===== config.mk =====
export PLATFORM = asap7
export DESIGN_NAME = mem_principal
export DESIGN_NICKNAME = d
export VERILOG_FILES = /design/src/rtl/mem_principal.sv
export SDC_FILE = /design/constraint.sdc
export NUM_CORES = 1
export LEC_CHECK = 0
export BUFFER_PORTS_ARGS = -buffer_cell BUFx2_ASAP7_75t_R
export CORE_MARGIN = 2
export CORE_UTILIZATION = 55
export CORNER = WC
export DETAILED_ROUTE_END_ITERATION = 6
export PLACE_DENSITY_LB_ADDON = 0.3
export SYNTH_ARGS = -nofsm -noshare
export SYNTH_HDL_FRONTEND = slang
export SYNTH_SLANG_ARGS = --single-unit

===== constraint.sdc =====
# times in ps, capacitances in fF
create_clock -name clock -period 610 [get_ports clock]
set_input_delay 30.5 -clock clock [delete_from_list [all_inputs] [get_ports clock]]
set_output_delay 30.5 -clock clock [all_outputs]
set_load 5 [all_outputs]

===== src/rtl/mem_principal.sv =====
// mem_principal: 32x10 main memory serving L1 fills and write-backs behind a fixed LAT-cycle access.
// Define MEM_WB_FWD_EN to post write-backs to a one-entry buffer that is drained after the fill.
module mem_principal #(
   parameter int unsigned LAT = 4
) (
   input  logic       clock,
   input  logic       reset_n,
   input  logic       nova_mem,
   input  logic [4:0] endr_mem_in,
   input  logic       wb,
   input  logic [4:0] endr_mem_wb_in,
   input  logic [9:0] dado_mem_wb_in,
   output logic [9:0] dado_mem_out,
   output logic       mem_pronto,
   output logic       ocupado
);
   typedef enum logic [2:0] {
`ifdef MEM_WB_FWD_EN
      DRENA,
`endif
      OCIOSO,
      ESCREVE,
      LE,
      PRONTO
   } estado_t;
   localparam logic [3:0] CARGA = 4'(LAT - 1);
   estado_t    estado_q, estado_d;
   logic [3:0] cnt_q, cnt_d;
   logic [4:0] endr_q, endr_d, endr_wb_q, endr_wb_d;
   logic [9:0] dado_wb_q, dado_wb_d, dado_q, dado_d, fill;
   logic [9:0] mem_q [32];
   logic       pronto_q, pronto_d, we, fim;
`ifdef MEM_WB_FWD_EN
   logic       buf_q, buf_d;
   assign fill = (buf_q && endr_wb_q == endr_q) ? dado_wb_q : mem_q[endr_q] ^ {5'b0, endr_q};
`else
   assign fill = mem_q[endr_q] ^ {5'b0, endr_q};
`endif
   assign fim          = cnt_q == 4'd0;
   assign ocupado      = estado_q != OCIOSO;
   assign mem_pronto   = pronto_q;
   assign dado_mem_out = dado_q;
   // Words are kept XOR their address, so the all-zero power-up state reads back as mem[i] = i.
   always_ff @(posedge clock)
      if (we) mem_q[endr_wb_q] <= dado_wb_q ^ {5'b0, endr_wb_q};
   always_ff @(posedge clock or negedge reset_n)
      if (!reset_n) begin
         estado_q  <= OCIOSO;
         cnt_q     <= '0;
         endr_q    <= '0;
         endr_wb_q <= '0;
         dado_wb_q <= '0;
         dado_q    <= '0;
         pronto_q  <= 1'b0;
`ifdef MEM_WB_FWD_EN
         buf_q     <= 1'b0;
`endif
      end else begin
         estado_q  <= estado_d;
         cnt_q     <= cnt_d;
         endr_q    <= endr_d;
         endr_wb_q <= endr_wb_d;
         dado_wb_q <= dado_wb_d;
         dado_q    <= dado_d;
         pronto_q  <= pronto_d;
`ifdef MEM_WB_FWD_EN
         buf_q     <= buf_d;
`endif
      end
   always_comb begin
      estado_d  = estado_q;
      cnt_d     = cnt_q;
      endr_d    = endr_q;
      endr_wb_d = endr_wb_q;
      dado_wb_d = dado_wb_q;
      dado_d    = dado_q;
      pronto_d  = 1'b0;
      we        = 1'b0;
`ifdef MEM_WB_FWD_EN
      buf_d     = buf_q;
`endif
      case (estado_q)
         OCIOSO:
            if (nova_mem) begin
               endr_d    = endr_mem_in;
               endr_wb_d = endr_mem_wb_in;
               dado_wb_d = dado_mem_wb_in;
               cnt_d     = CARGA;
`ifdef MEM_WB_FWD_EN
               buf_d     = wb;
               estado_d  = LE;
`else
               estado_d  = wb ? ESCREVE : LE;
`endif
            end
         ESCREVE: begin
            we       = fim;
            cnt_d    = fim ? CARGA : cnt_q - 4'd1;
            estado_d = fim ? LE : ESCREVE;
         end
         LE: begin
            cnt_d    = fim ? cnt_q : cnt_q - 4'd1;
            dado_d   = fim ? fill : dado_q;
            pronto_d = fim;
            estado_d = fim ? PRONTO : LE;
         end
`ifdef MEM_WB_FWD_EN
         PRONTO: begin
            cnt_d    = CARGA;
            estado_d = buf_q ? DRENA : OCIOSO;
         end
         DRENA: begin
            we       = fim;
            buf_d    = !fim;
            cnt_d    = fim ? cnt_q : cnt_q - 4'd1;
            estado_d = fim ? OCIOSO : DRENA;
         end
`else
         PRONTO: estado_d = OCIOSO;
`endif
         default: estado_d = OCIOSO;
      endcase
   end
endmodule


===== asap7_excerpts/config.mk =====
# Some lines of asap7/config.mk
# A value set with ?= is a default, which the design's own settings replace.
export DONT_USE_CELLS          = *x1p*_ASAP7* *xp*_ASAP7*
export DONT_USE_CELLS          += SDF* ICG*
export PLACE_DENSITY ?= 0.60
export MIN_ROUTING_LAYER       ?= M2
export MIN_CLK_ROUTING_LAYER   ?= M4
export MAX_ROUTING_LAYER       ?= M7

===== asap7_excerpts/tech.lef =====
# Some lines of asap7/lef/asap7_tech_1x_201209.lef
LAYER M1
  TYPE ROUTING ;
  DIRECTION VERTICAL ;
  PITCH 0.036 ;
  WIDTH 0.018 ;
END M1
LAYER M2
  TYPE ROUTING ;
  DIRECTION HORIZONTAL ;
  WIDTH 0.018 ;
  PITCH 0.045 0.036 ;
END M2
LAYER M3
  TYPE ROUTING ;
  DIRECTION VERTICAL ;
  PITCH 0.036 ;
  WIDTH 0.018 ;
END M3
LAYER M4
  TYPE ROUTING ;
  DIRECTION HORIZONTAL ;
  PITCH 0.048 ;
  WIDTH 0.024 ;
END M4
LAYER M5
  TYPE ROUTING ;
  DIRECTION VERTICAL ;
  PITCH 0.048 ;
  WIDTH 0.024 ;
END M5
LAYER M6
  TYPE ROUTING ;
  DIRECTION HORIZONTAL ;
  PITCH 0.064 ;
  WIDTH 0.032 ;
END M6
LAYER M7
  TYPE ROUTING ;
  DIRECTION VERTICAL ;
  PITCH 0.064 ;
  WIDTH 0.032 ;
  TYPE ROUTING ;
  DIRECTION VERTICAL ;
END M7
# Some lines of asap7/lef/asap7sc7p5t_28_R_1x_220121a.lef
SITE asap7sc7p5t
  CLASS CORE ;
  SIZE 0.054 BY 0.270 ;
END asap7sc7p5t

===== asap7_excerpts/setRC.tcl =====
# Some lines of asap7/setRC.tcl
# kohm/um and fF/um, for estimates until the routed wires are extracted.
set_layer_rc -layer M2 -resistance 4.62311E-02 -capacitance 1.84542E-01
set_layer_rc -layer M3 -resistance 3.63251E-02 -capacitance 1.53955E-01
set_layer_rc -layer M4 -resistance 2.03083E-02 -capacitance 1.89434E-01
set_layer_rc -layer M5 -resistance 1.93005E-02 -capacitance 1.71593E-01
set_layer_rc -layer M6 -resistance 1.18619E-02 -capacitance 1.76146E-01
set_layer_rc -layer M7 -resistance 1.25311E-02 -capacitance 1.47030E-01
set_wire_rc -signal -resistance 3.23151E-02 -capacitance 1.73323E-01
set_wire_rc -clock -resistance 5.13971E-02 -capacitance 1.44549E-01

===== asap7_excerpts/cells.lib =====
/* Excerpt of the cell library that the flow read, with its values unchanged. Cells: for some kinds
   of gate, the type with the most instances after synthesis of run 1. Some cells of the worst setup
   path after synthesis of run 1 are included. Some of that path's arcs have their delay table, with
   only the index points near the path's slews and loads. All files have the units and conditions of
   the first. Other cells, attributes and tables are omitted. */
/* asap7/lib/NLDM/asap7sc7p5t_INVBUF_RVT_SS_nldm_220122.lib.gz */
library (asap7sc7p5t_INVBUF_RVT_SS_nldm_211120) {
  delay_model : table_lookup;
  capacitive_load_unit (1,ff);
  leakage_power_unit : "1pW";
  time_unit : "1ps";
  voltage_unit : "1V";
  input_threshold_pct_fall : 50;
  input_threshold_pct_rise : 50;
  nom_temperature : 100;
  nom_voltage : 0.63;
  output_threshold_pct_fall : 50;
  output_threshold_pct_rise : 50;
  slew_lower_threshold_pct_fall : 10;
  slew_lower_threshold_pct_rise : 10;
  slew_upper_threshold_pct_fall : 90;
  slew_upper_threshold_pct_rise : 90;
  operating_conditions (PVT_0P63V_100C) {
    process : 1;
    temperature : 100;
    voltage : 0.63;
  }
  lu_table_template (delay_template_7x7_x1) {
    variable_1 : input_net_transition;
    variable_2 : total_output_net_capacitance;
  }
  cell (BUFx6f_ASAP7_75t_R) {
    area : 0.1458;
    pin (Y) {
      direction : output;
      function : "A";
      timing () {
        related_pin : "A";
        timing_sense : positive_unate;
        timing_type : combinational;
        cell_rise (delay_template_7x7_x1) {
          index_1 ("40, 80");
          index_2 ("2.88, 5.76, 11.52, 23.04");
          values ( \
            "32.6793, 36.4116, 43.1712, 55.8653", \
            "41.9632, 45.89, 52.7456, 65.4894" \
          );
        }
      }
    }
    pin (A) {
      direction : input;
      capacitance : 1.11924;
      rise_capacitance : 1.11924;
      fall_capacitance : 1.11802;
    }
  }
}
/* asap7/lib/NLDM/asap7sc7p5t_OA_RVT_SS_nldm_211120.lib.gz */
library (asap7sc7p5t_OA_RVT_SS_nldm_211120) {
  cell (OA21x2_ASAP7_75t_R) {
    area : 0.10206;
    leakage_power () {
      value : 2495.68;
    }
    pin (Y) {
      direction : output;
      function : "(A1 * B) + (A2 * B)";
    }
    pin (A1) {
      direction : input;
      capacitance : 0.513005;
      rise_capacitance : 0.508331;
      fall_capacitance : 0.513005;
    }
    pin (A2) {
      direction : input;
      capacitance : 0.542924;
      rise_capacitance : 0.542924;
      fall_capacitance : 0.542145;
    }
    pin (B) {
      direction : input;
      capacitance : 0.531608;
      rise_capacitance : 0.531608;
      fall_capacitance : 0.525547;
    }
  }
}
/* asap7/lib/NLDM/asap7sc7p5t_SEQ_RVT_SS_nldm_220123.lib */
library (asap7sc7p5t_SEQ_RVT_SS_nldm_220123) {
  lu_table_template (delay_template_7x7) {
    variable_1 : input_net_transition;
    variable_2 : total_output_net_capacitance;
  }
  cell (DFFASRHQNx1_ASAP7_75t_R) {
    area : 0.37908;
    pin (QN) {
      direction : output;
      function : "IQN";
      timing () {
        related_pin : "CLK";
        timing_sense : non_unate;
        timing_type : rising_edge;
        cell_rise (delay_template_7x7) {
          index_1 ("5, 10");
          index_2 ("2.88, 5.76");
          values ( \
            "97.0244, 119.339", \
            "98.8772, 121.191" \
          );
        }
      }
    }
    pin (CLK) {
      direction : input;
      capacitance : 0.433982;
      rise_capacitance : 0.433982;
      fall_capacitance : 0.433396;
    }
    pin (D) {
      direction : input;
      capacitance : 0.527811;
      rise_capacitance : 0.527811;
      fall_capacitance : 0.521693;
    }
    pin (RESETN) {
      direction : input;
      capacitance : 0.704025;
      rise_capacitance : 0.704025;
      fall_capacitance : 0.701066;
    }
    pin (SETN) {
      direction : input;
      capacitance : 1.02641;
      rise_capacitance : 1.02641;
      fall_capacitance : 1.0259;
    }
    ff (IQN,IQNN) {
      clear : "!SETN";
      clocked_on : "CLK";
      next_state : "!D";
      preset : "!RESETN";
    }
  }
  cell (DFFHQNx1_ASAP7_75t_R) {
    area : 0.2916;
    leakage_power () {
      value : 3148.24;
    }
    pin (QN) {
      direction : output;
      function : "IQN";
    }
    pin (CLK) {
      direction : input;
      capacitance : 0.446638;
      rise_capacitance : 0.446567;
      fall_capacitance : 0.446638;
    }
    pin (D) {
      direction : input;
      capacitance : 0.524726;
      rise_capacitance : 0.524726;
      fall_capacitance : 0.518657;
    }
    ff (IQN,IQNN) {
      clocked_on : "CLK";
      next_state : "!D";
    }
  }
}
/* asap7/lib/NLDM/asap7sc7p5t_SIMPLE_RVT_SS_nldm_211120.lib.gz */
library (asap7sc7p5t_SIMPLE_RVT_SS_nldm_211120) {
  lu_table_template (delay_template_7x7_x1) {
    variable_1 : input_net_transition;
    variable_2 : total_output_net_capacitance;
  }
  cell (AND4x2_ASAP7_75t_R) {
    area : 0.11664;
    pin (Y) {
      direction : output;
      function : "(A * B * C * D)";
      timing () {
        related_pin : "C";
        timing_sense : positive_unate;
        timing_type : combinational;
        cell_rise (delay_template_7x7_x1) {
          index_1 ("80, 160");
          index_2 ("2.88, 5.76, 11.52");
          values ( \
            "73.651, 85.6577, 106.33", \
            "85.9686, 98.3926, 119.434" \
          );
        }
      }
    }
    pin (A) {
      direction : input;
      capacitance : 0.551918;
      rise_capacitance : 0.551509;
      fall_capacitance : 0.551918;
    }
    pin (B) {
      direction : input;
      capacitance : 0.510145;
      rise_capacitance : 0.510145;
      fall_capacitance : 0.500609;
    }
    pin (C) {
      direction : input;
      capacitance : 0.506516;
      rise_capacitance : 0.506516;
      fall_capacitance : 0.496073;
    }
    pin (D) {
      direction : input;
      capacitance : 0.524189;
      rise_capacitance : 0.524189;
      fall_capacitance : 0.512559;
    }
  }
  cell (NAND2x1_ASAP7_75t_R) {
    area : 0.08748;
    leakage_power () {
      value : 1019.9;
    }
    pin (Y) {
      direction : output;
      function : "(!A) + (!B)";
      timing () {
        related_pin : "B";
        timing_sense : negative_unate;
        timing_type : combinational;
        cell_rise (delay_template_7x7_x1) {
          index_1 ("20, 40, 80");
          index_2 ("0.72, 1.44");
          values ( \
            "17.548, 22.3197", \
            "23.1055, 29.3877", \
            "30.7731, 39.3122" \
          );
        }
      }
    }
    pin (A) {
      direction : input;
      capacitance : 0.924899;
      rise_capacitance : 0.924899;
      fall_capacitance : 0.89242;
    }
    pin (B) {
      direction : input;
      capacitance : 0.924444;
      rise_capacitance : 0.924352;
      fall_capacitance : 0.924444;
    }
  }
  cell (OR2x2_ASAP7_75t_R) {
    area : 0.08748;
    pin (Y) {
      direction : output;
      function : "(A) + (B)";
      timing () {
        related_pin : "A";
        timing_sense : positive_unate;
        timing_type : combinational;
        cell_fall (delay_template_7x7_x1) {
          index_1 ("20, 40");
          index_2 ("1.44, 2.88, 5.76, 11.52");
          values ( \
            "39.4118, 44.6492, 53.2617, 68.3489", \
            "44.2834, 49.4875, 58.1488, 73.2201" \
          );
        }
      }
    }
    pin (A) {
      direction : input;
      capacitance : 0.473034;
      rise_capacitance : 0.464643;
      fall_capacitance : 0.473034;
    }
    pin (B) {
      direction : input;
      capacitance : 0.486821;
      rise_capacitance : 0.486821;
      fall_capacitance : 0.485815;
    }
  }
}

Yosys cells after proc, flatten, opt, wreduce, memory -nomap -nowiden
Memory sizes are Yosys's and may differ from the RTL's.
Cells that the tools add are included.
{"block": "classes", "eq_ne": 4, "mux": 13, "n_bitwise": 2, "reduce_logical": 7, "add_sub_neg": 1}
{"op": "$xor A10 B5 Y10", "n": 2}
{"op": "$mux W4", "n": 3}
{"op": "$pmux W4 S3", "n": 1}
{"op": "$pmux W3 S3", "n": 1}
{"op": "$reduce_bool A3 Y1", "n": 2}
{"op": "$mux W1", "n": 5}
{"op": "$logic_not A4 Y1", "n": 1}
{"op": "$mux W2", "n": 2}
{"op": "$ne A2 B2 Y1 const B", "n": 2}
{"op": "$reduce_and A2 Y1", "n": 2}
{"op": "$sub A4 B1 Y4 const B", "n": 1}
{"op": "$eq A3 B1 Y1 const B", "n": 1}
{"op": "$eq A3 B2 Y1 const B", "n": 1}
{"op": "$logic_not A3 Y1", "n": 1}
{"op": "$mux W3", "n": 1}
{"op": "$reduce_and A3 Y1", "n": 1}
{"block": "word_totals", "ff_bits": 38, "ramBits": 320, "word_cells": 35, "mem_count": 1, "in_bits": 24}
{"memory": "mem_q", "depth": 32, "word_bits": 10, "rd": 1, "rd_clocked_by_memory_dff": 0, "write_ports": 1, "line_no": "31", "source": "logic [9:0] mem_q [32];"}

Longest topological paths before layout
Gate-level depths: netlist of run 1.
{"block": "depth", "word_depth": 4, "depth_mapped": 10}

Least setup slack after synthesis of run 1
Ideal clock, no wire load.
{"block": "synth_timing", "path_type": "flip-flop to flip-flop", "from": "register cnt_q[0]", "to": "memory mem_q[14][2]", "stages_incl_launch_ff": 9, "period_less_slack_ps": 482.4, "required_ps": 581.7, "n_path_buf": 2, "path_slack_ps": 127.6, "arrival_time_ps": 454.1, "path_cell_list": "DFFASRHQNx1 AND4x2 AND4x1 BUFx6f NAND2x1 BUFx2 OR2x2 NAND2x1 OA21x2"}
{"block": "synth_between", "elab_chain_len": 4}
{"element": "start, declared", "line_no": "28", "source": "logic [3:0] cnt_q, cnt_d;"}
{"element": "start signal, assigned", "line_no": "60", "source": "cnt_q <= cnt_d;"}
{"element": "$logic_not A4 Y1", "line_no": "39", "source": "assign fim = cnt_q == 4'd0;"}
{"element": "$mux W1", "line_no": "82", "source": "case (estado_q)"}
{"element": "$mux W1", "line_no": "45", "source": "if (we) mem_q[endr_wb_q] <= dado_wb_q ^ {5'b0, endr_wb_q};"}
{"element": "$mux W1 (implied by the code)", "line_no": "45"}
{"element": "end, declared", "line_no": "31"}
No other way between the ends.

Worst setup path in the final report of run 1
{"block": "layout_timing", "from": "register cnt_q[1]", "to": "memory mem_q[11][3]"}
The elaborated chain is that of the path after synthesis.

Use of the excerpt's cells after synthesis of run 1
{"lib_cell": "DFFHQNx1", "n": 320, "total_area_um2": 93.312}
{"lib_cell": "NAND2x1", "n": 296, "total_area_um2": 25.894}
{"lib_cell": "OA21x2", "n": 186, "total_area_um2": 18.983}
{"lib_cell": "DFFASRHQNx1", "n": 37, "total_area_um2": 14.026}
{"lib_cell": "OR2x2", "n": 25, "total_area_um2": 2.187}
{"lib_cell": "BUFx6f", "n": 13, "total_area_um2": 1.895}
{"lib_cell": "AND4x2", "n": 2, "total_area_um2": 0.233}
{"lib_cell": "other types (30)", "n": 1065, "total_area_um2": 95.966}
{"lib_cell": "all cells", "n": 1944, "total_area_um2": 252.496}

Slew, load and delay along the worst setup path after synthesis of run 1
Ideal clock, no wire load.
{"block": "synth_path_start", "path_type": "flip-flop to flip-flop", "launch_clock_arrival_ps": 0.0}
{"lib_cell": "DFFASRHQNx1", "pins": "CLK -> QN", "edges": "rise -> rise", "input_transition_ps": 0.0, "load_fF": 4.42, "cell_delay_ps": 107.1}
{"lib_cell": "AND4x2", "pins": "C -> Y", "edges": "rise -> rise", "input_transition_ps": 82.9, "load_fF": 3.23, "cell_delay_ps": 75.5}
{"lib_cell": "AND4x1", "pins": "D -> Y", "edges": "rise -> rise", "input_transition_ps": 40.2, "load_fF": 2.14, "cell_delay_ps": 61.6}
{"lib_cell": "BUFx6f", "pins": "A -> Y", "edges": "rise -> rise", "input_transition_ps": 43.2, "load_fF": 7.02, "cell_delay_ps": 38.7}
{"lib_cell": "NAND2x1", "pins": "A -> Y", "edges": "rise -> fall", "input_transition_ps": 23.6, "load_fF": 1.47, "cell_delay_ps": 19.0}
{"lib_cell": "BUFx2", "pins": "A -> Y", "edges": "fall -> fall", "input_transition_ps": 36.2, "load_fF": 5.22, "cell_delay_ps": 49.7}
{"lib_cell": "OR2x2", "pins": "A -> Y", "edges": "fall -> fall", "input_transition_ps": 33.1, "load_fF": 3.82, "cell_delay_ps": 50.6}
{"lib_cell": "NAND2x1", "pins": "B -> Y", "edges": "fall -> rise", "input_transition_ps": 29.3, "load_fF": 0.53, "cell_delay_ps": 18.7}
{"lib_cell": "OA21x2", "pins": "B -> Y", "edges": "rise -> rise", "input_transition_ps": 26.3, "load_fF": 0.52, "cell_delay_ps": 33.1}
{"block": "synth_path_end", "arrival_time_ps": 454.1, "required_ps": 581.7, "path_slack_ps": 127.5}

==> out/metrics.cfg, run 1 <==
[sta]
grt_setup_unrepaired = no
fin_crit_sh_pct = 95.87
worstMarginPinSlew_ps = 233.6
skew_ps = 14.39
report.final.slew_viol_count = 0
relSlewSlack_pct = 26.99
finalSetupTns_ps = 0
report.final.setup_viol = 0
hold_viol = 0
fin_crit_ps = 584.8
max_freq_mhz = 1710

[status]
status = completed

[floorplanning]
die_h_um = 25.43
start_util_pct = 56.21
rows = 78
fp.coreArea_um2 = 449.2
io_pins = 36
die_w_um = 25.43
dieArea_um2 = 646.5

[synthesis]
synthCells = 1944
ys_types = 37
synth_top_cell_area_share_pct = 36.96
synth_top_cells_by_count = DFFHQNx1 (320), NAND2x1 (296), OA21x2 (186), INVx1 (173), OA211x2 (150)
yosysMostFrequentCell = DFFHQNx1
ys.flop_type = DFFHQNx1
yosys-top-cells-area = DFFHQNx1 (37%), NAND2x1 (10%), OA21x2 (7.5%)
synth_area_leader_cell = DFFHQNx1
syn_area_per_cell_um2 = 0.1299
yosysSeqAreaShare_pct = 42.51
synth_area_um2 = 252.5
async_reset_ff_share_pct = 10.36
ys.warnings.count = 1
ys_ff_latch = 357

[grt]
grt_max_degree = 52
grt_usage_pct = 10.31
grt_pass1_vias = 15580
grt_pass1_wl_um = 8598
grt_overflow_total = 0

[setup_path]
worst_path_dominant_cell_family = simple AND/OR/NAND/NOR gates
cp.arrival_ps = 707
crit_path_end_kind = flip-flop
worstPathRequired_ps = 732
worst-r2r-cell-count = 6
start_kind = flip-flop
cp_num_buf_inv = 1
worst-path-stages = 6
path_class = flip-flop to flip-flop
timing.critical_path.fanout_max = 21
worst_path_max_delay_cell = DFFASRHQNx1
path_cells = AND4x2 > AND4x1 > AND3x1 > BUFx3 > NAND2x1 > OA21x2
max_stage_delay_ps = 109

[clock_network]
cts_sinks = 357
clock-root-buffer = BUFx8
ctsHtreeMaxLevel = 1
cts_made_buffers = 21
clk_path_buf_depth = 3
cts_tree = built
path_clk_slew_ps = 26
clk_latency_ps = 132

[power]
total_power_w = 0.002493
peakVddDrop_v = 0.004032
leakage_nw = 3279
power_density_mw_per_mm2 = 9333

[run]
maxCapViolations = 0

[placement]
routabilityCongestion = 0.5715
dp.final_hpwl_um = 3722
placed_cells = 2067
port_buffers = 35

[drt]
route.m4.wl_um = 668
dr.pass1.iters = 6
wl_m2_um = 2131
viasPerCell = 8.171
drcViolationCount = 0
wl_m3_um = 2801
first_iter_violations = 460
antenna_left = 0
wire_per_inst_um = 2.629
num_vias = 17760
wl_um = 5712

[cells_and_area]
drive_gt1_share_pct = 34.31
diodes = 0
areaGrowthSynthToFinish_pct = 5.769
final_cells = 2173
nets = 2027

[worst_hold_path]
holdCritPathClass = input pin to flip-flop
whs_path_depth = 5

[cells in the final DEF (no fill, tap or decap), types with 2 or more instances in the layout]
master / instances
AND2x2: 82
AND3x1: 114
AND4x1: 3
AND4x2: 2
AO211x2: 5
AO21x1: 64
AO33x2: 12
AOI211x1: 7
AOI21x1: 138
BUFx16f: 18
BUFx2: 145
BUFx24: 3
BUFx3: 19
BUFx4f: 5
BUFx5: 3
BUFx6f: 7
BUFx8: 3
DFFASRHQNx1: 37
DFFHQNx1: 320
INVx1: 171
INVx2: 3
INVx3: 3
NAND2x1: 296
NAND2x2: 6
NOR2x1: 33
OA211x2: 150
OA21x2: 186
OA33x2: 4
OAI21x1: 4
OR2x2: 25
OR3x1: 94
OR4x1: 4
TIEHIx1: 37
XNOR2x2: 2
XOR2x2: 3
[tightest hold or removal path: cells and delay by family]
kind / cells / cell delay (ps)
buffers and inverters: 2 / 53
AO/OA/AOI/OAI: 3 / 78
[area by class of cell]
class	count	area, µm²
repair buffers	172	13.46
clock buffers	32	8.544
inverters	174	7.655
tie cells	37	1.618
multi-input cells	1240	123.3
well taps	156	4.549
clock inverters	5	0.6415
flip-flops and latches	357	107.3
fillers	2189	182.1
[final timing paths]
kind | start | endpoint | slack [ps]
worst max register to register | cnt_q[1] | mem_q[11][3] | 25
worst min register to register | mem_q[13][6] | mem_q[13][6] | 76
min in group asynchronous | reset_n | dado_mem_out[3] | 11
worst min-delay path | wb | estado_q[0] | 6
worst max-delay path | cnt_q[1] | mem_q[11][3] | 25
max in group asynchronous | reset_n | dado_mem_out[0] | 528
[repair_timing]
item                                   in CTS  in global routing
setup endpoints to repair                   0                 10
hold buffers                               69                  0
endpoints found under the hold margin      38                  0
gates resized for setup                     0                  1
setup buffers                               0                  0
[state kept, by name, summed over array words and instances (netlist names)]
register,flops
dado_mem_out,10
estado_q,2
endr_q,5
dado_wb_q,10
cnt_q,4
mem_q,320
endr_wb_q,5
mem_pronto,1
[per-stage QoR]
stage	hold slack (ps)	util [%]	cell area [µm²]	setup WS, ps
finish	5.744	59.45	267.1	25.22
floorplan	2.252	-	254.1	127.6
detailed placement	57.02	56.28	252.8	16.89
global route	2.321	59.45	267.1	16.74
global placement	57.30	56.28	252.8	32.65
CTS	4.218	59.45	267.0	10.65
[per-layer routing]
| layer | global-route usage, % | share of wire, % | up-vias |
|---|---|---|---|
| M6 | 0.01878 | 0.035 | 0 |
| M4 | 1.998 | 12 | 97 |
| M7 | 0 | 0 | - |
| M3 | 21.26 | 49 | 1173 |
| M5 | 1.266 | 1.9 | 4 |
| M2 | 25.43 | 37 | 9886 |
| M1 | - | - | 6596 |
[power breakdown]
| part | internal [W] | switching [W] |
|---|---|---|
| combinational | 0.000496 | 0.000604 |
| sequential | 0.000850 | 0.000112 |
| clock | 0.000233 | 0.000194 |
[kinds of logic (layout without fill, tap and decap cells)]
logic type,after synthesis,in the layout,synth area share (%)
other cells,1,37,0.01732
buf+inv,346,383,8.656
compound gates,573,573,25.30
flops,357,357,42.51
simple gates,662,662,23.20
xor+xnor,5,5,0.3176
Power figures use the tool's default switching activity.
==> run 2, diff against run 1 <==
- clock period: 610 -> 750 ps (I/O delays scaled with it)
==> out/metrics.cfg, run 2 (synthesis results as in run 1) <==
[power]
power_density_mw_per_mm2 = 7594  ; -19%
swShare_pct = 37.09  ; +0.58 points
peakVddDrop_v = 0.003235  ; -20%
leakage_nw = 3207  ; -2.2%
p_int_w = 0.001257  ; -20%
pwr-share-clk_pct = 16.1  ; -1.1 points
pwr-share-comb_pct = 44.3  ; about the same
p_switching_w = 0.0007428  ; -18%
power_frac_seq_pct = 39.6  ; +1.0 points

[floorplanning]
die_w_um = 25.43  ; unchanged
die_h_um = 25.43  ; unchanged
rows = 78  ; unchanged
start_util_pct = 56.21  ; unchanged
io_pins = 36  ; unchanged
dieArea_um2 = 646.5  ; unchanged
fp.coreArea_um2 = 449.2  ; unchanged

[setup_path]
crit_path_end_kind = flip-flop
cp.arrival_ps = 758  ; +51 ps
worstPathRequired_ps = 857  ; +125 ps
path_class = flip-flop to flip-flop
start_kind = flip-flop
rrSetupSlack_ps = 100  ; +74 ps
timing.critical_path.fanout_max = 16  ; -24%

[clock_network]
cts_tree = built
cts_resized = 0  ; unchanged
path_clk_slew_ps = 23  ; -3 ps
clk_latency_ps = 131  ; about the same
cts_setup_buffers = 0  ; unchanged
clk_path_buf_depth = 3  ; unchanged
clock-root-buffer = BUFx8
cts_made_buffers = 21  ; unchanged
cts_sinks = 357  ; unchanged
holdBufCountCts = 69  ; unchanged
ctsHtreeMaxLevel = 1  ; unchanged

[drt]
dr.pass1.iters = 6  ; unchanged
first_iter_violations = 479  ; +4.1%
viasPerCell = 8.241  ; +0.86%
antenna_left = 0  ; unchanged
drcViolationCount = 0  ; unchanged
num_vias = 17700  ; -0.30%
wl_um = 5765  ; +0.93%
wire_per_inst_um = 2.684  ; +2.1%

[cells_and_area]
layout_common_cells = DFFHQNx1 (320), NAND2x1 (296), OA21x2 (186)
final_common_cell = DFFHQNx1
largest_register_ffs = 320  ; unchanged
top_register = mem_q
diodes = 0  ; unchanged
areaGrowthSynthToFinish_pct = 4.458
final_cells = 2148  ; -1.2%
nets = 2002  ; -1.2%
drive_gt1_share_pct = 33.48  ; -0.82 points

[grt]
use_m2_pct = 25.59  ; +0.16 points
use_m4_pct = 2.070  ; +0.071 points
grt_usage_pct = 10.43  ; +0.11 points
grtUsagem3_pct = 21.54  ; +0.29 points
grt_pass1_vias = 15320  ; -1.6%
grt_overflow_total = 0  ; unchanged
grt_pass1_wl_um = 8641  ; +0.50%
grt-busiest-layer = M2
grt_max_degree = 98  ; +88%

[placement]
routabilityCongestion = 0.5825  ; +1.9%
placed_cells = 2042  ; -1.2%
port_buffers = 35  ; unchanged
dpl_worst_slack_ps = 111.7  ; +94.85 ps
dp.final_hpwl_um = 3692  ; -0.79%

[status]
status = completed

[sta]
finalSetupTns_ps = 0  ; unchanged
grt_setup_unrepaired = no
max_freq_mhz = 1537  ; -10%
skew_ps = 12.76  ; -1.625 ps
worstMarginPinSlew_ps = 253.1  ; +19.43 ps
report.final.setup_viol = 0  ; unchanged
fin_crit_ps = 650.5  ; +65.67 ps
hold_viol = 0  ; unchanged
relSlewSlack_pct = 20.91  ; -6.1 points
report.final.slew_viol_count = 0  ; unchanged
layout_setup_ws_ps = 99.54  ; +74.33 ps
fin_crit_sh_pct = 86.73  ; -9.1 points

[worst_hold_path]
holdCritPathClass = input pin to flip-flop

[run]
maxCapViolations = 0  ; unchanged

## run 2: metrics by stage
step / utilization [%] / hold slack, ps / power, W / area, µm²
6_report: 58.71 / 14.05 / 0.002003 / 263.8
2_1_floorplan: - / 9.252 / 0.001542 / 254.1
3_3_place_gp: 55.78 / 40.55 / 0.001657 / 250.6
3_5_place_dp: 55.78 / 41.98 / 0.001665 / 250.6
4_1_cts: 58.71 / 9.725 / 0.001993 / 263.8
5_1_grt: 58.71 / 7.872 / 0.002057 / 263.8
## run 2: per-layer routing
layer	wire length [µm]	vias to the layer above	part of all wire [%]
M1	-	6546	-
M2	2132	9862	37
M3	2839	1213	49
M4	690	81	12
M5	102	0	1.8
M6	0	0	0
M7	0	-	0
## run 2: power groups by stage
| stage | sequential [W] | combinational [W] | clock, W |
|---|---|---|---|
| global route | 0.000801 | 0.000921 | 0.000336 |
| CTS | 0.000793 | 0.000877 | 0.000323 |
| global placement | 0.000808 | 0.000850 | 0 |
| detailed placement | 0.000809 | 0.000856 | 0 |
| finish | 0.000793 | 0.000887 | 0.000322 |
| floorplan | 0.000783 | 0.000759 | 0 |
## run 2: critical path, stage by stage (launching register included)
cell and delay [ps]:
DFFASRHQNx1 119, AND4x2 80, AND4x1 95, AND3x1 123, NAND2x1 121, NAND2x1 42, OA21x2 39
## run 2: worst paths after layout
check | start | cells after the start | endpoint
worst max-delay path | cnt_q[0] | 6 | mem_q[9][3]
worst min-delay path | dado_mem_wb_in[3] | 5 | dado_wb_q[3]
worst max register to register | cnt_q[0] | 6 | mem_q[9][3]
worst min register to register | mem_q[12][6] | 1 | mem_q[12][6]
max in group asynchronous | reset_n | 5 | dado_mem_out[8]
min in group asynchronous | reset_n | 6 | dado_wb_q[3]
## run 2: area by class of cell
type	instances	area, µm²
clock buffer	33	7.844
clock inverter	4	0.3208
fill	2218	185.5
inverter	174	7.655
multi-input combinational	1240	123.3
sequential	357	107.3
tap	156	4.549
tie	37	1.618
timing repair buffer	147	11.17
